`src/rtl/triangle_wave_sequencer_if.sv`:
```
// Control/config/status bundle between register logic and the
// triangle_wave segment sequencer.
interface triangle_wave_sequencer_if #(
  parameter int WIDTH     = 4,
  parameter int SEG_BITS  = 2,
  parameter int DUR_WIDTH = 16
);
  logic                 cfg_we;
  logic [SEG_BITS-1:0]  cfg_addr;
  logic [WIDTH-1:0]     cfg_low;
  logic [WIDTH-1:0]     cfg_high;
  logic [DUR_WIDTH-1:0] cfg_dur;
  logic [SEG_BITS-1:0]  last_seg;
  logic                 loop;
  logic                 start;
  logic                 stop;
  logic                 wave_enable;
  logic [WIDTH-1:0]     low_out;
  logic [WIDTH-1:0]     high_out;
  logic [SEG_BITS-1:0]  seg_idx;
  logic                 busy;
  logic                 done;

  modport master (
    output cfg_we, cfg_addr, cfg_low, cfg_high, cfg_dur,
    output last_seg, loop, start, stop,
    input  wave_enable, low_out, high_out, seg_idx, busy, done
  );

  modport slave (
    input  cfg_we, cfg_addr, cfg_low, cfg_high, cfg_dur,
    input  last_seg, loop, start, stop,
    output wave_enable, low_out, high_out, seg_idx, busy, done
  );
endinterface

```
`src/rtl/triangle_wave_sequencer.sv`:
```
// Plays a small table of (low, high, duration) segments into a
// triangle_wave instance, once or looping, then parks it.
module triangle_wave_sequencer #(
  parameter int WIDTH     = 4,
  parameter int SEG_BITS  = 2,
  parameter int DUR_WIDTH = 16
) (
  input  logic clk,
  input  logic rst_n,
  triangle_wave_sequencer_if.slave bus
);
  localparam int DEPTH = 1 << SEG_BITS;
  localparam logic [DUR_WIDTH-1:0] DUR_ONE = DUR_WIDTH'(1);
  localparam logic [SEG_BITS-1:0]  SEG_ONE = SEG_BITS'(1);

  typedef enum logic { IDLE, RUN } state_t;

  state_t state_q, state_d;

  logic [WIDTH-1:0]     low_tbl  [DEPTH];
  logic [WIDTH-1:0]     high_tbl [DEPTH];
  logic [DUR_WIDTH-1:0] dur_tbl  [DEPTH];

  logic [DUR_WIDTH-1:0] cnt_q;
  logic [WIDTH-1:0]     low_q;
  logic [WIDTH-1:0]     high_q;
  logic [SEG_BITS-1:0]  seg_q;
  logic                 done_q;
  logic                 done_d;

  logic                 load;
  logic [SEG_BITS-1:0]  load_idx;
  logic [WIDTH-1:0]     rd_low;
  logic [WIDTH-1:0]     rd_high;
  logic [DUR_WIDTH-1:0] rd_dur;
  logic [WIDTH-1:0]     ld_low;
  logic [WIDTH-1:0]     ld_high;
  logic [DUR_WIDTH-1:0] ld_dur;

  // Entry being loaded: bounds ordered, zero duration treated as one
  assign rd_low  = low_tbl[load_idx];
  assign rd_high = high_tbl[load_idx];
  assign rd_dur  = dur_tbl[load_idx];
  assign ld_low  = (rd_low <= rd_high) ? rd_low  : rd_high;
  assign ld_high = (rd_low <= rd_high) ? rd_high : rd_low;
  assign ld_dur  = (rd_dur == '0) ? DUR_ONE : rd_dur;

  // Segment table; a write only affects later loads of that entry
  always_ff @(posedge clk or negedge rst_n) begin
    if (!rst_n) begin
      for (int i = 0; i < DEPTH; i++) begin
        low_tbl[i]  <= '0;
        high_tbl[i] <= '1;
        dur_tbl[i]  <= DUR_ONE;
      end
    end else if (bus.cfg_we) begin
      low_tbl[bus.cfg_addr]  <= bus.cfg_low;
      high_tbl[bus.cfg_addr] <= bus.cfg_high;
      dur_tbl[bus.cfg_addr]  <= bus.cfg_dur;
    end
  end

  // State register
  always_ff @(posedge clk or negedge rst_n) begin
    if (!rst_n) state_q <= IDLE;
    else        state_q <= state_d;
  end

  // Next state and segment-boundary decisions; stop wins over all
  always_comb begin
    state_d  = state_q;
    load     = 1'b0;
    load_idx = '0;
    done_d   = 1'b0;
    unique case (state_q)
      IDLE: begin
        if (bus.start && !bus.stop) begin
          state_d = RUN;
          load    = 1'b1;
        end
      end
      RUN: begin
        if (bus.stop) begin
          state_d = IDLE;
        end else if (cnt_q <= DUR_ONE) begin
          if (seg_q != bus.last_seg) begin
            load     = 1'b1;
            load_idx = seg_q + SEG_ONE;
          end else if (bus.loop) begin
            load = 1'b1;
          end else begin
            state_d = IDLE;
            done_d  = 1'b1;
          end
        end
      end
      default: state_d = IDLE;
    endcase
  end

  // Registered segment outputs and duration counter
  always_ff @(posedge clk or negedge rst_n) begin
    if (!rst_n) begin
      low_q  <= '0;
      high_q <= '1;
      seg_q  <= '0;
      cnt_q  <= DUR_ONE;
      done_q <= 1'b0;
    end else begin
      done_q <= done_d;
      if (load) begin
        low_q  <= ld_low;
        high_q <= ld_high;
        seg_q  <= load_idx;
        cnt_q  <= ld_dur;
      end else if (state_q == RUN) begin
        cnt_q <= cnt_q - DUR_ONE;
      end
    end
  end

  assign bus.wave_enable = (state_q == RUN);
  assign bus.busy        = (state_q == RUN);
  assign bus.low_out     = low_q;
  assign bus.high_out    = high_q;
  assign bus.seg_idx     = seg_q;
  assign bus.done        = done_q;
endmodule

```
`src/flat_wrapper.sv`:
```
// flat-port wrapper written by rule: the top's interface ports become plain ports
module triangle_wave_sequencer_flat 
#(
  parameter int WIDTH     = 4,
  parameter int SEG_BITS  = 2,
  parameter int DUR_WIDTH = 16
)
  (clk, rst_n, bus_cfg_we, bus_cfg_addr, bus_cfg_low, bus_cfg_high, bus_cfg_dur, bus_last_seg, bus_loop, bus_start, bus_stop, bus_wave_enable, bus_low_out, bus_high_out, bus_seg_idx, bus_busy, bus_done);
  triangle_wave_sequencer_if #(.WIDTH(WIDTH), .SEG_BITS(SEG_BITS), .DUR_WIDTH(DUR_WIDTH)) bus_i ();
  input  logic clk;
  input  logic rst_n;
  input wire logic [$bits(bus_i.cfg_we)-1:0] bus_cfg_we;
  input wire logic [$bits(bus_i.cfg_addr)-1:0] bus_cfg_addr;
  input wire logic [$bits(bus_i.cfg_low)-1:0] bus_cfg_low;
  input wire logic [$bits(bus_i.cfg_high)-1:0] bus_cfg_high;
  input wire logic [$bits(bus_i.cfg_dur)-1:0] bus_cfg_dur;
  input wire logic [$bits(bus_i.last_seg)-1:0] bus_last_seg;
  input wire logic [$bits(bus_i.loop)-1:0] bus_loop;
  input wire logic [$bits(bus_i.start)-1:0] bus_start;
  input wire logic [$bits(bus_i.stop)-1:0] bus_stop;
  output wire logic [$bits(bus_i.wave_enable)-1:0] bus_wave_enable;
  output wire logic [$bits(bus_i.low_out)-1:0] bus_low_out;
  output wire logic [$bits(bus_i.high_out)-1:0] bus_high_out;
  output wire logic [$bits(bus_i.seg_idx)-1:0] bus_seg_idx;
  output wire logic [$bits(bus_i.busy)-1:0] bus_busy;
  output wire logic [$bits(bus_i.done)-1:0] bus_done;
  assign bus_i.cfg_we = bus_cfg_we;
  assign bus_i.cfg_addr = bus_cfg_addr;
  assign bus_i.cfg_low = bus_cfg_low;
  assign bus_i.cfg_high = bus_cfg_high;
  assign bus_i.cfg_dur = bus_cfg_dur;
  assign bus_i.last_seg = bus_last_seg;
  assign bus_i.loop = bus_loop;
  assign bus_i.start = bus_start;
  assign bus_i.stop = bus_stop;
  assign bus_wave_enable = bus_i.wave_enable;
  assign bus_low_out = bus_i.low_out;
  assign bus_high_out = bus_i.high_out;
  assign bus_seg_idx = bus_i.seg_idx;
  assign bus_busy = bus_i.busy;
  assign bus_done = bus_i.done;
  triangle_wave_sequencer #(.WIDTH(WIDTH), .SEG_BITS(SEG_BITS), .DUR_WIDTH(DUR_WIDTH)) u_core (.clk(clk), .rst_n(rst_n), .bus(bus_i));
endmodule
```
`config.mk`:
```
export PLATFORM = asap7
export DESIGN_NAME = triangle_wave_sequencer_flat
export DESIGN_NICKNAME = d
export VERILOG_FILES = /design/src/rtl/triangle_wave_sequencer_if.sv /design/src/rtl/triangle_wave_sequencer.sv /design/src/flat_wrapper.sv
export SDC_FILE = /design/constraint.sdc
export NUM_CORES = 1
export LEC_CHECK = 0
export ABC_AREA = 1
export BUFFER_PORTS_ARGS = -buffer_cell BUFx3_ASAP7_75t_R
export CAP_MARGIN = 20
export CORE_MARGIN = 1
export CORE_UTILIZATION = 25
export CORNER = BC
export CTS_BUF_LIST = BUFx4_ASAP7_75t_R
export DETAILED_ROUTE_END_ITERATION = 10
export GPL_TIMING_DRIVEN = 0
export PLACE_DENSITY = 0.53
export SKIP_LAST_GASP = 1
export SYNTH_ARGS = -nofsm -noshare
export SYNTH_HDL_FRONTEND = slang
export SYNTH_SLANG_ARGS = --single-unit
export TNS_END_PERCENT = 1
```
`constraint.sdc`:
```
# times in ps, capacitances in fF
create_clock -name clk -period 460 [get_ports clk]
set_input_delay 69 -clock clk [delete_from_list [all_inputs] [get_ports clk]]
set_output_delay 69 -clock clk [all_outputs]
set_load 0.5 [all_outputs]
```
==> run_summary.xml, run 1 <==
<?xml version="1.0" encoding="UTF-8"?>
<metrics>
  <group name="synth">
    <metric name="ys_seq_area_share" unit="%">42.4</metric>
    <metric name="avgSynthCellArea" unit="sq um">0.128</metric>
    <metric name="synthArstFlopShare" unit="%">100</metric>
    <metric name="synth-xor-area-share" unit="%">1.30</metric>
    <metric name="postSynthRegisterBits" unit="">124</metric>
    <metric name="largest_family_of_logic_cells_by_synthesized_area" unit="">simple AND/OR/NAND/NOR gates</metric>
    <metric name="synth_simple_gate_area_share" unit="%">26.3</metric>
    <metric name="synth.distinct_cells" unit="">27</metric>
    <metric name="synth_fa_ha_area_share" unit="%">0</metric>
    <metric name="synth_warnings" unit="">1</metric>
    <metric name="synth-compound-area-share" unit="%">20.8</metric>
    <metric name="postSynth.topFlopCell" unit="">DFFASRHQNx1_ASAP7_75t_R</metric>
    <metric name="syn_area" unit="sq um">111</metric>
    <metric name="netlist_instances" unit="">868</metric>
  </group>
  <group name="floorplanning">
    <metric name="fp.dieArea" unit="sq um">531</metric>
    <metric name="core_region_area" unit="sq um">437</metric>
    <metric name="die_y" unit="microns">23.1</metric>
    <metric name="i_o_pins" unit="">47</metric>
    <metric name="start_util" unit="%">25.4</metric>
    <metric name="std_cell_rows" unit="">77</metric>
    <metric name="die_w" unit="microns">23.1</metric>
  </group>
  <group name="setup_path">
    <metric name="critical_path_sink_type" unit="">flip-flop</metric>
    <metric name="cp_slowest_cell" unit="">DFFASRHQNx1_ASAP7_75t_R</metric>
    <metric name="critical_path.top_delay_family" unit="">simple AND/OR/NAND/NOR gates</metric>
    <metric name="worstSetupPathType" unit="">flip-flop to flip-flop</metric>
    <metric name="max_fanout_on_critical_path" unit="">10</metric>
    <metric name="timing.rr.end" unit="">u_core.cnt_q[0]$_DFFE_PN1P_</metric>
    <metric name="worst-r2r-cell-count" unit="">15</metric>
    <metric name="worst_reg_to_reg_setup_slack" unit="ps">126</metric>
    <metric name="reg2reg_from" unit="">u_core.cnt_q[10]$_DFFE_PN0P_</metric>
    <metric name="critPathBufInv" unit="">2</metric>
    <metric name="start_kind" unit="">flip-flop</metric>
    <metric name="crit_required" unit="ps">502</metric>
    <metric name="crit_path_max_incr_delay" unit="ps">59</metric>
    <metric name="critical_path.cell_chain" unit="">NAND2x2, NOR2x1, NAND2x1, NOR2x1, NAND2x2, BUFx3, BUFx2, AOI21x1, NOR2x1, NAND2x1, NOR2x1, NAND2x1, OAI21x1, NAND2x1, AOI21x1</metric>
    <metric name="timing.critical_path.arrival" unit="ps">376</metric>
  </group>
  <group name="layout">
    <metric name="layout-drive-gt1-share" unit="%">16.6</metric>
    <metric name="flow.area_growth_from_synthesis" unit="%">16.0</metric>
    <metric name="antennaDiodeCount" unit="">0</metric>
    <metric name="most_frequent_cells_in_the_layout" unit="">146 x INVx1_ASAP7_75t_R, 142 x NOR2x1_ASAP7_75t_R, 128 x NAND2x1_ASAP7_75t_R, 124 x DFFASRHQNx1_ASAP7_75t_R, 124 x TIEHIx1_ASAP7_75t_R</metric>
    <metric name="nets" unit="">1092</metric>
    <metric name="mostFrequentLayoutCell" unit="">INVx1_ASAP7_75t_R</metric>
    <metric name="fillers" unit="">2125</metric>
  </group>
  <group name="clock_tree">
    <metric name="cts_setup_buffers" unit="">0</metric>
    <metric name="cts_root_buffer" unit="">BUFx4_ASAP7_75t_R</metric>
    <metric name="tritoncts_buffer_count" unit="">17</metric>
    <metric name="clock_path_buffers" unit="">2</metric>
    <metric name="clkSlewWorstSetupHoldPaths" unit="ps">18</metric>
    <metric name="post_cts.resized_instances" unit="">0</metric>
    <metric name="cts_num_sinks" unit="">124</metric>
    <metric name="htreeDepth" unit="">4</metric>
    <metric name="post_cts_hold_buffer_count" unit="">0</metric>
    <metric name="cts_tree" unit="">built</metric>
    <metric name="clock_latency_at_the_later_pin_of_the_worst_skew_pair" unit="ps">57</metric>
  </group>
  <group name="sta">
    <metric name="report.final.hold_viol_count" unit="">0</metric>
    <metric name="final_min_period_over_clock_period" unit="%">72.5</metric>
    <metric name="timing.final.setup_violations" unit="">0</metric>
    <metric name="tns" unit="ps">0</metric>
    <metric name="clock_skew" unit="ps">4.82</metric>
    <metric name="max_slew.worst_pin.slew" unit="ps">94.3</metric>
    <metric name="rsz_0062_raised_after_global_routing" unit="">no</metric>
    <metric name="max_slew_margin" unit="%">70.5</metric>
    <metric name="achievable_clock_frequency" unit="MHz">3000</metric>
    <metric name="period_minus_slack" unit="ps">334</metric>
    <metric name="number_of_max_slew_violations_in_the_final_report" unit="">0</metric>
  </group>
  <group name="drt">
    <metric name="drt-pass1-iter-count" unit="">4</metric>
    <metric name="drc" unit="">0</metric>
    <metric name="per_cell_via_count_in_the_routed_design" unit="">6.29</metric>
    <metric name="vias" unit="">7711</metric>
    <metric name="m4RoutedLength" unit="microns">192</metric>
    <metric name="wl_m2" unit="mm">1.21</metric>
    <metric name="postRouteAntennaNets" unit="">0</metric>
    <metric name="top_signal_layer_used" unit="">M5</metric>
    <metric name="avgRoutedWirePerCell" unit="microns">2.15</metric>
    <metric name="detail_route.wirelength" unit="mm">2.63</metric>
    <metric name="detail_route.iter0.violations" unit="">191</metric>
    <metric name="dr_wl_m3" unit="mm">1.19</metric>
  </group>
  <group name="power_and_ir_drop">
    <metric name="power-per-cell-area" unit="nW/um^2">9550</metric>
    <metric name="ir_worst_vdd" unit="mV">2.54</metric>
    <metric name="report.power.total" unit="uW">1230</metric>
    <metric name="static_leakage" unit="uW">0.0600</metric>
  </group>
  <group name="status">
    <metric name="outcome" unit="">finished, final reports clean</metric>
  </group>
  <group name="place">
    <metric name="placement.io_buffers" unit="">46</metric>
    <metric name="finalWeightedCongestion" unit="">0.550</metric>
    <metric name="hpwlAfterDp" unit="mm">1.91</metric>
  </group>
  <group name="global_routing">
    <metric name="overflow" unit="">0</metric>
    <metric name="grtUsageTotal" unit="%">6.16</metric>
    <metric name="vias_in_the_first_global_route" unit="">7080</metric>
    <metric name="grt_pass1_wl" unit="mm">4.02</metric>
    <metric name="grt_start_max_net_pins" unit="">57</metric>
  </group>
  <group name="hold_path">
    <metric name="timing.hold.worst.class" unit="">input pin to async pin</metric>
  </group>
  <group name="run">
    <metric name="max-cap-violations" unit="">0</metric>
  </group>
</metrics>
-- where the power goes --
group          leakage [uW]  switching [uW]  internal, uW
Combinational        0.0436             249           193
Clock               0.00215             176           106
Sequential           0.0142            57.6           445
-- worst register-to-register path, stage by stage, from the launching register on --
cell and delay, ps:
DFFASRHQNx1_ASAP7_75t_R 59, NAND2x2_ASAP7_75t_R 24, NOR2x1_ASAP7_75t_R 14, NAND2x1_ASAP7_75t_R 10, NOR2x1_ASAP7_75t_R 16, NAND2x2_ASAP7_75t_R 27, BUFx3_ASAP7_75t_R 34, BUFx2_ASAP7_75t_R 41
AOI21x1_ASAP7_75t_R 18, NOR2x1_ASAP7_75t_R 17, NAND2x1_ASAP7_75t_R 10, NOR2x1_ASAP7_75t_R 10, NAND2x1_ASAP7_75t_R 9, OAI21x1_ASAP7_75t_R 12, NAND2x1_ASAP7_75t_R 9, AOI21x1_ASAP7_75t_R 9
-- cell families after synthesis --
group,Yosys count
other,1
xor gates and xnor gates,9
buffers and inverters,190
and+or+nand+nor,315
DFF,124
AOI/OAI and AO/OA,229
-- state kept, by name, summed over array words and instances, names as in the netlist --
name and count:
u_core.dur_tbl 64, u_core.cnt_q 16, u_core.high_tbl 16, u_core.low_tbl 16, u_core.bus.high_out 4, u_core.bus.low_out 4
u_core.bus.seg_idx 2, u_core.bus.busy 1, u_core.bus.done 1
-- through the flow --
stage / util [%] / instances / worst slack, ps / hold slack [ps] / instance area [sq um]
3_3_place_gp: 28.6 / 1191 / 115 / 42.5 / 125
5_1_grt: 29.4 / 1225 / 112 / 13.5 / 128
4_1_cts: 29.4 / 1225 / 128 / 15.4 / 128
3_5_place_dp: 28.7 / 1193 / 116 / 42.5 / 125
6_report: 29.4 / 1225 / 126 / 15.5 / 128
2_1_floorplan: - / 991 / 164 / 40.7 / 116
-- worst max-delay path by stage --
stage,startpoint,to,slack (ps),cells past startpoint
2_1_floorplan,bus_stop,u_core.bus.low_out[0]$_DFFE_PN0P_,164,13
3_3_place_gp,bus_stop,u_core.cnt_q[0]$_DFFE_PN1P_,115,16
3_5_place_dp,bus_stop,u_core.cnt_q[0]$_DFFE_PN1P_,116,16
4_1_cts,u_core.cnt_q[10]$_DFFE_PN0P_,u_core.cnt_q[0]$_DFFE_PN1P_,128,15
5_1_grt,u_core.cnt_q[10]$_DFFE_PN0P_,u_core.cnt_q[0]$_DFFE_PN1P_,112,15
6_report,u_core.cnt_q[10]$_DFFE_PN0P_,u_core.cnt_q[0]$_DFFE_PN1P_,126,15
-- routing by layer --
metal / vias to the layer above / global-route usage (%)
M7: - / 0
M6: 0 / 0
M5: 0 / 1.18
M4: 39 / 1.69
M3: 319 / 11.4
M2: 4412 / 16.0
M1: 2941 / -
-- cell type report --
type | count | area [sq um] | area share, %
buffer | 43 | 3.62 | 2.81
tie | 124 | 5.42 | 4.22
timing repair buffer | 48 | 4.67 | 3.63
tap | 154 | 4.49 | 3.50
clock inverter | 15 | 1.41 | 1.10
clock buffer | 17 | 1.74 | 1.35
multi-input combinational | 553 | 53.6 | 41.7
sequential | 124 | 47.0 | 36.6
inverter | 147 | 6.49 | 5.05
-- Yosys cell counts, types with 2 or more instances --
| cell | number | area, sq um |
|---|---|---|
| AND2x2_ASAP7_75t_R | 10 | 0.875 |
| AND3x1_ASAP7_75t_R | 6 | 0.525 |
| AO21x1_ASAP7_75t_R | 118 | 10.3 |
| AO22x1_ASAP7_75t_R | 2 | 0.262 |
| AO32x1_ASAP7_75t_R | 3 | 0.350 |
| AOI21x1_ASAP7_75t_R | 49 | 5.72 |
| BUFx2_ASAP7_75t_R | 32 | 2.33 |
| BUFx3_ASAP7_75t_R | 4 | 0.350 |
| BUFx4f_ASAP7_75t_R | 3 | 0.350 |
| BUFx6f_ASAP7_75t_R | 4 | 0.583 |
| DFFASRHQNx1_ASAP7_75t_R | 124 | 47.0 |
| INVx1_ASAP7_75t_R | 146 | 6.39 |
| NAND2x1_ASAP7_75t_R | 128 | 11.2 |
| NAND2x2_ASAP7_75t_R | 8 | 1.17 |
| NAND3x1_ASAP7_75t_R | 13 | 2.08 |
| NOR2x1_ASAP7_75t_R | 142 | 12.4 |
| NOR2x2_ASAP7_75t_R | 2 | 0.292 |
| OA21x2_ASAP7_75t_R | 22 | 2.25 |
| OAI21x1_ASAP7_75t_R | 33 | 3.85 |
| OAI22x1_ASAP7_75t_R | 2 | 0.292 |
| OR2x2_ASAP7_75t_R | 3 | 0.262 |
| OR3x1_ASAP7_75t_R | 2 | 0.175 |
| XOR2x2_ASAP7_75t_R | 8 | 1.28 |
Power figures use the tool's default switching activity.
==> run 2, diff against run 1 <==
==> constraint.sdc (replaced) <==
# times in ps, capacitances in fF
create_clock -name clk -period 310 [get_ports clk]
set_input_delay 46.5 -clock clk [delete_from_list [all_inputs] [get_ports clk]]
set_output_delay 46.5 -clock clk [all_outputs]
set_load 0.5 [all_outputs]
==> run 2 against run 1 <==
  * Clock skew about the same
  * Utilization up 0.79 points
  * Wire length up 1.1%
  * Register-to-register slack worse by 120 ps
  * Critical endpoint unchanged
  * Setup slack worse by 120 ps
  * Fmax up 12%
  * Critical path type unchanged
  * Total power up 53%
==> run_summary.xml, run 2 (synthesis gave the netlist of run 1 again) <==
<?xml version="1.0" encoding="UTF-8"?>
<metrics>
  <group name="status">
    <metric name="outcome" unit="">finished, final reports clean</metric>
  </group>
  <group name="drt">
    <metric name="detail_route.iter0.violations" unit="">186</metric>
    <metric name="detail_route.wirelength" unit="mm">2.66</metric>
    <metric name="vias" unit="">7886</metric>
    <metric name="drt-pass1-iter-count" unit="">5</metric>
    <metric name="avgRoutedWirePerCell" unit="microns">2.12</metric>
    <metric name="per_cell_via_count_in_the_routed_design" unit="">6.28</metric>
    <metric name="postRouteAntennaNets" unit="">0</metric>
    <metric name="drc" unit="">0</metric>
  </group>
  <group name="layout">
    <metric name="most_frequent_cells_in_the_layout" unit="">144 x INVx1_ASAP7_75t_R, 140 x NOR2x1_ASAP7_75t_R, 124 x NAND2x1_ASAP7_75t_R, 124 x DFFASRHQNx1_ASAP7_75t_R, 124 x TIEHIx1_ASAP7_75t_R</metric>
    <metric name="post-route-util" unit="%">30.2</metric>
    <metric name="flow.area_growth_from_synthesis" unit="%">19.1</metric>
    <metric name="mostFrequentLayoutCell" unit="">INVx1_ASAP7_75t_R</metric>
    <metric name="registers.top_by_ff_count" unit="">u_core.dur_tbl</metric>
    <metric name="layout.cells.non_filler" unit="">1256</metric>
    <metric name="layout-drive-gt1-share" unit="%">19.7</metric>
    <metric name="finished_cell_area" unit="sq um">132</metric>
    <metric name="antennaDiodeCount" unit="">0</metric>
    <metric name="flip_flop_count_of_the_largest_register_after_layout" unit="">64</metric>
    <metric name="nets" unit="">1123</metric>
  </group>
  <group name="global_routing">
    <metric name="grt_pass1_wl" unit="mm">4.05</metric>
    <metric name="grtUsageTotal" unit="%">6.20</metric>
    <metric name="grt_start_max_net_pins" unit="">57</metric>
    <metric name="overflow" unit="">0</metric>
    <metric name="vias_in_the_first_global_route" unit="">7157</metric>
  </group>
  <group name="floorplanning">
    <metric name="i_o_pins" unit="">47</metric>
    <metric name="fp.dieArea" unit="sq um">531</metric>
    <metric name="die_w" unit="microns">23.1</metric>
    <metric name="die_y" unit="microns">23.1</metric>
    <metric name="core_region_area" unit="sq um">437</metric>
    <metric name="std_cell_rows" unit="">77</metric>
    <metric name="start_util" unit="%">25.4</metric>
  </group>
  <group name="power_and_ir_drop">
    <metric name="power-per-cell-area" unit="nW/um^2">14200</metric>
    <metric name="ir_worst_vdd" unit="mV">3.84</metric>
    <metric name="report.power.total" unit="uW">1880</metric>
    <metric name="static_leakage" unit="uW">0.0640</metric>
  </group>
  <group name="clock_tree">
    <metric name="tritoncts_buffer_count" unit="">17</metric>
    <metric name="cts_root_buffer" unit="">BUFx4_ASAP7_75t_R</metric>
    <metric name="htreeDepth" unit="">4</metric>
    <metric name="clock_path_buffers" unit="">2</metric>
    <metric name="cts_tree" unit="">built</metric>
    <metric name="cts_num_sinks" unit="">124</metric>
    <metric name="clock_latency_at_the_later_pin_of_the_worst_skew_pair" unit="ps">57</metric>
    <metric name="clkSlewWorstSetupHoldPaths" unit="ps">18</metric>
  </group>
  <group name="place">
    <metric name="place_inst" unit="">1193</metric>
    <metric name="place_area" unit="sq um">125</metric>
    <metric name="placement.io_buffers" unit="">46</metric>
    <metric name="finalWeightedCongestion" unit="">0.550</metric>
    <metric name="hpwlAfterDp" unit="mm">1.91</metric>
  </group>
  <group name="setup_path">
    <metric name="crit_required" unit="ps">361</metric>
    <metric name="max_fanout_on_critical_path" unit="">10</metric>
    <metric name="critical_path_sink_type" unit="">flip-flop</metric>
    <metric name="cp_slowest_cell" unit="">DFFASRHQNx1_ASAP7_75t_R</metric>
    <metric name="timing.critical_path.arrival" unit="ps">350</metric>
    <metric name="critical_path.top_delay_family" unit="">simple AND/OR/NAND/NOR gates</metric>
    <metric name="critical_path.cell_chain" unit="">NAND2x2, NOR2x1, NAND2x1, NOR2x1, NAND2x2, INVx5, BUFx2, AOI21x1, NOR2x1, NAND2x1, NOR2x1, NAND2x1, OAI21x1, NAND2x1, AOI21x1</metric>
    <metric name="critPathBufInv" unit="">2</metric>
    <metric name="worstSetupPathType" unit="">flip-flop to flip-flop</metric>
    <metric name="start_kind" unit="">flip-flop</metric>
    <metric name="crit_path_max_incr_delay" unit="ps">52</metric>
  </group>
  <group name="sta">
    <metric name="max_slew.worst_pin.slew" unit="ps">93.9</metric>
    <metric name="final_min_period_over_clock_period" unit="%">96.4</metric>
    <metric name="rsz_0062_raised_after_global_routing" unit="">yes</metric>
    <metric name="timing.final.setup_violations" unit="">0</metric>
    <metric name="number_of_max_slew_violations_in_the_final_report" unit="">0</metric>
    <metric name="tns" unit="ps">0</metric>
    <metric name="clock_skew" unit="ps">4.81</metric>
    <metric name="period_minus_slack" unit="ps">299</metric>
    <metric name="max_slew_margin" unit="%">70.6</metric>
    <metric name="achievable_clock_frequency" unit="MHz">3350</metric>
    <metric name="report.final.hold_viol_count" unit="">0</metric>
  </group>
  <group name="run">
    <metric name="max-cap-violations" unit="">0</metric>
  </group>
  <group name="hold_path">
    <metric name="timing.hold.worst.class" unit="">input pin to async pin</metric>
  </group>
</metrics>
[run 2: cell types whose count changed in the layout (fill, tap and decap cells not counted), sizes merged]
cell / before / now
BUF: 108 / 139
[run 2: path summary, 6_finish.rpt]
path,start,to,slack [ps],depth (start not counted)
max reg2reg,u_core.cnt_q[10]$_DFFE_PN0P_,u_core.cnt_q[0]$_DFFE_PN1P_,11,15
min in group clk,bus_cfg_low[0],u_core.low_tbl[0]$_DFFE_PN0P_,6,2
max,u_core.cnt_q[10]$_DFFE_PN0P_,u_core.cnt_q[0]$_DFFE_PN1P_,11,15
min,rst_n,u_core.bus.low_out[1]$_DFFE_PN0P_,5,2
max in group asynchronous,rst_n,u_core.dur_tbl[50]$_DFFE_PN0P_,194,4
min reg2reg,u_core.cnt_q[12]$_DFFE_PN0P_,u_core.cnt_q[12]$_DFFE_PN0P_,48,1
[run 2: repair_timing]
item | CTS | global route
endpoints found under the setup margin | 8 | 7
resized for setup | 2 | 18
hold endpoints to repair | 24 | 2
pin swaps | 5 | 8
setup buffers | 15 | 12
hold buffers | 2 | 2
gates cloned | 0 | 0
[run 2: metrics by stage]
stage          hold slack, ps  setup slack (ps)
2_1_floorplan            20.7              19.9
6_report                 5.06              11.1
4_1_cts                 0.835          -0.00622
5_1_grt                  1.62            -0.735
3_3_place_gp             42.5             -18.2
3_5_place_dp             42.5             -18.8
[run 2: area by class of cell]
cell class              count  area [sq um]
clock inverters            15          1.41
fillers                  2125           305
multi-input cells         553          54.0
tie cells                 124          5.42
well taps                 154          4.49
clock buffers              17          1.74
flip-flops and latches    124          47.0
plain buffers              43          3.91
repair buffers             79          7.44
inverters                 147          6.52
[run 2: report_power, final]
group	total, uW	switching (uW)	internal (uW)	leakage (uW)
Sequential	732	71.2	660	0.0142
Combinational	727	397	329	0.0477
Clock	419	262	157	0.00215
Total	1880	731	1150	0.0640
[run 2: layer usage]
layer / vias to the layer above / wire, microns / part of all wire (%) / global-route usage (%)
M2: 4504 / 1220 / 46 / 16.0
M6: 0 / 0 / 0 / 0
M7: - / 0 / 0 / 0
M5: 0 / 47 / 1.8 / 1.18
M4: 39 / 183 / 6.9 / 1.66
M1: 3003 / - / - / -
M3: 340 / 1210 / 45 / 11.5
==> run 3, diff against run 2 <==
--- a/config.mk
+++ b/config.mk
@@ -15,6 +15,7 @@
 export DETAILED_ROUTE_END_ITERATION = 10
 export GPL_TIMING_DRIVEN = 0
 export PLACE_DENSITY = 0.53
+export RECOVER_POWER = 100
 export SKIP_LAST_GASP = 1
 export SYNTH_ARGS = -nofsm -noshare
 export SYNTH_HDL_FRONTEND = slang
==> run 3 against run 2 <==
  * Setup slack worse by 0.67 ps
  * Wire length rose by 0.26%
  * Largest cell class unchanged
  * Total power decreased by 0.41%
  * Final area decreased by 0.56%
  * Sequential cell count unchanged
  * Final cell count unchanged
  * Non-clock buffer count unchanged
  * Hold slack better by 0.53 ps
  * Combinational power shrank 1%
  * Clock power is essentially flat
  * Clock skew down 0.12 ps
  * Die area stayed put
==> run_summary.xml, run 3 (synthesis gave the netlist of run 1 again) <==
<?xml version="1.0" encoding="UTF-8"?>
<metrics>
  <group name="floorplanning">
    <metric name="die_w" unit="microns">23.1</metric>
    <metric name="start_util" unit="%">25.4</metric>
    <metric name="std_cell_rows" unit="">77</metric>
    <metric name="fp.dieArea" unit="sq um">531</metric>
    <metric name="core_region_area" unit="sq um">437</metric>
    <metric name="i_o_pins" unit="">47</metric>
    <metric name="die_y" unit="microns">23.1</metric>
  </group>
  <group name="sta">
    <metric name="report.final.hold_viol_count" unit="">0</metric>
    <metric name="number_of_max_slew_violations_in_the_final_report" unit="">0</metric>
    <metric name="rsz_0062_raised_after_global_routing" unit="">yes</metric>
    <metric name="max_slew_margin" unit="%">33.8</metric>
    <metric name="max_slew.worst_pin.slew" unit="ps">212</metric>
    <metric name="final_min_period_over_clock_period" unit="%">96.6</metric>
    <metric name="timing.final.setup_violations" unit="">0</metric>
    <metric name="clock_skew" unit="ps">4.69</metric>
    <metric name="achievable_clock_frequency" unit="MHz">3340</metric>
    <metric name="period_minus_slack" unit="ps">300</metric>
  </group>
  <group name="layout">
    <metric name="flip_flop_count_of_the_largest_register_after_layout" unit="">64</metric>
    <metric name="post-route-util" unit="%">30.0</metric>
    <metric name="most_frequent_cells_in_the_layout" unit="">144 x INVx1_ASAP7_75t_R, 140 x NOR2x1_ASAP7_75t_R, 124 x NAND2x1_ASAP7_75t_R, 124 x DFFASRHQNx1_ASAP7_75t_R, 124 x TIEHIx1_ASAP7_75t_R</metric>
    <metric name="ff_latch_area" unit="sq um">47.0</metric>
    <metric name="nets" unit="">1123</metric>
    <metric name="antennaDiodeCount" unit="">0</metric>
    <metric name="registers.top_by_ff_count" unit="">u_core.dur_tbl</metric>
    <metric name="layout-drive-gt1-share" unit="%">19.7</metric>
    <metric name="mostFrequentLayoutCell" unit="">INVx1_ASAP7_75t_R</metric>
    <metric name="fillers" unit="">2140</metric>
    <metric name="multiInputGateArea" unit="sq um">54.0</metric>
    <metric name="flow.area_growth_from_synthesis" unit="%">18.4</metric>
  </group>
  <group name="place">
    <metric name="hpwlAfterDp" unit="mm">1.91</metric>
    <metric name="finalWeightedCongestion" unit="">0.550</metric>
    <metric name="placement.io_buffers" unit="">46</metric>
  </group>
  <group name="clock_tree">
    <metric name="cts_tree" unit="">built</metric>
    <metric name="cts_root_buffer" unit="">BUFx4_ASAP7_75t_R</metric>
    <metric name="clkSlewWorstSetupHoldPaths" unit="ps">18</metric>
    <metric name="clock_path_buffers" unit="">2</metric>
    <metric name="tritoncts_buffer_count" unit="">17</metric>
    <metric name="htreeDepth" unit="">4</metric>
    <metric name="cts_num_sinks" unit="">124</metric>
    <metric name="clock_latency_at_the_later_pin_of_the_worst_skew_pair" unit="ps">57</metric>
  </group>
  <group name="setup_path">
    <metric name="crit_required" unit="ps">361</metric>
    <metric name="critical_path_sink_type" unit="">flip-flop</metric>
    <metric name="worst-r2r-cell-count" unit="">15</metric>
    <metric name="timing.critical_path.arrival" unit="ps">351</metric>
    <metric name="start_kind" unit="">flip-flop</metric>
    <metric name="max_fanout_on_critical_path" unit="">10</metric>
    <metric name="worstSetupPathType" unit="">flip-flop to flip-flop</metric>
  </group>
  <group name="drt">
    <metric name="avgRoutedWirePerCell" unit="microns">2.13</metric>
    <metric name="m4RoutedLength" unit="microns">178</metric>
    <metric name="drt-pass1-iter-count" unit="">4</metric>
    <metric name="vias" unit="">7889</metric>
    <metric name="dr_wl_m3" unit="mm">1.21</metric>
    <metric name="wl_m2" unit="mm">1.23</metric>
    <metric name="postRouteAntennaNets" unit="">0</metric>
    <metric name="detail_route.wirelength" unit="mm">2.67</metric>
    <metric name="detail_route.iter0.violations" unit="">191</metric>
    <metric name="per_cell_via_count_in_the_routed_design" unit="">6.28</metric>
    <metric name="drc" unit="">0</metric>
  </group>
  <group name="hold_path">
    <metric name="timing.hold.worst.class" unit="">input pin to flip-flop</metric>
    <metric name="hold_path_depth" unit="">2</metric>
  </group>
  <group name="global_routing">
    <metric name="grtUsageTotal" unit="%">6.20</metric>
    <metric name="vias_in_the_first_global_route" unit="">7157</metric>
    <metric name="grt_start_max_net_pins" unit="">57</metric>
    <metric name="grt_pass1_wl" unit="mm">4.05</metric>
    <metric name="overflow" unit="">0</metric>
  </group>
  <group name="power_and_ir_drop">
    <metric name="power-per-cell-area" unit="nW/um^2">14300</metric>
    <metric name="ir_worst_vdd" unit="mV">3.83</metric>
    <metric name="static_leakage" unit="uW">0.0630</metric>
    <metric name="report.power.total" unit="uW">1870</metric>
  </group>
  <group name="status">
    <metric name="outcome" unit="">finished, final reports clean</metric>
  </group>
  <group name="run">
    <metric name="max-cap-violations" unit="">0</metric>
  </group>
</metrics>
[run 3: cell types whose count changed in the layout (fill, tap and decap cells not counted)]
| cell | delta |
|---|---|
| BUFx2_ASAP7_75t_R | +19 |
| BUFx3_ASAP7_75t_R | -17 |
| BUFx16f_ASAP7_75t_R | -2 |
[run 3: power breakdown]
group | internal [uW] | switching [uW] | leakage (uW)
Combinational | 321 | 397 | 0.0467
Sequential | 661 | 71.1 | 0.0142
Clock | 157 | 263 | 0.00215
[run 3: critical path, stage by stage (launching register included)]
cell and delay [ps]:
DFFASRHQNx1_ASAP7_75t_R 52, NAND2x2_ASAP7_75t_R 19, NOR2x1_ASAP7_75t_R 13, NAND2x1_ASAP7_75t_R 10, NOR2x1_ASAP7_75t_R 15, NAND2x2_ASAP7_75t_R 21, INVx5_ASAP7_75t_R 14, BUFx2_ASAP7_75t_R 35
AOI21x1_ASAP7_75t_R 21, NOR2x1_ASAP7_75t_R 19, NAND2x1_ASAP7_75t_R 13, NOR2x1_ASAP7_75t_R 9, NAND2x1_ASAP7_75t_R 12, OAI21x1_ASAP7_75t_R 10, NAND2x1_ASAP7_75t_R 10, AOI21x1_ASAP7_75t_R 8
[run 3: worst paths after layout]
path | endpoint | slack (ps) | startpoint
setup reg to reg | u_core.cnt_q[0]$_DFFE_PN1P_ | 10 | u_core.cnt_q[10]$_DFFE_PN0P_
hold reg to reg | u_core.cnt_q[12]$_DFFE_PN0P_ | 48 | u_core.cnt_q[12]$_DFFE_PN0P_
hold / removal | u_core.low_tbl[5]$_DFFE_PN0P_ | 6 | bus_cfg_low[1]
setup / recovery | u_core.cnt_q[0]$_DFFE_PN1P_ | 10 | u_core.cnt_q[10]$_DFFE_PN0P_
max in group asynchronous | u_core.dur_tbl[6]$_DFFE_PN0P_ | 48 | rst_n
min in group asynchronous | u_core.bus.low_out[1]$_DFFE_PN0P_ | 11 | rst_n
[run 3: layout make-up]
cell class,count,area share (%)
Buffer,43,2.98
Clock buffer,17,1.32
Clock inverter,15,1.08
Inverter,147,4.97
Multi-Input combinational cell,553,41.2
Sequential cell,124,35.8
Tap cell,154,3.42
Tie cell,124,4.13
Timing Repair Buffer,79,5.10
[run 3: routing by layer]
layer	vias up	track usage [%]	share of wire, %
M7	-	0	0
M6	0	0	0
M5	0	1.18	1.8
M4	38	1.66	6.7
M3	316	11.5	45
M2	4532	16.0	46
M1	3003	-	-
[run 3: per-stage QoR]
stage	cell area, sq um	setup TNS (ps)	worst slack, ps	std cells	hold slack (ps)
2_1_floorplan	116	0	19.9	991	20.7
3_3_place_gp	125	-80.6	-18.2	1191	42.5
3_5_place_dp	125	-89.8	-18.8	1193	42.5
4_1_cts	130	-0.00622	-0.00622	1242	0.835
5_1_grt	131	-1.08	-0.734	1256	1.62
6_report	131	0	10.4	1256	5.59
[run 3: repair_timing]
item | 4_1_cts | 5_1_grt
setup buffers | 15 | 12
pin swaps | 5 | 8
hold endpoints to repair | 24 | 2
setup endpoints to repair | 8 | 7
gates resized for setup | 2 | 18
hold buffers | 2 | 2
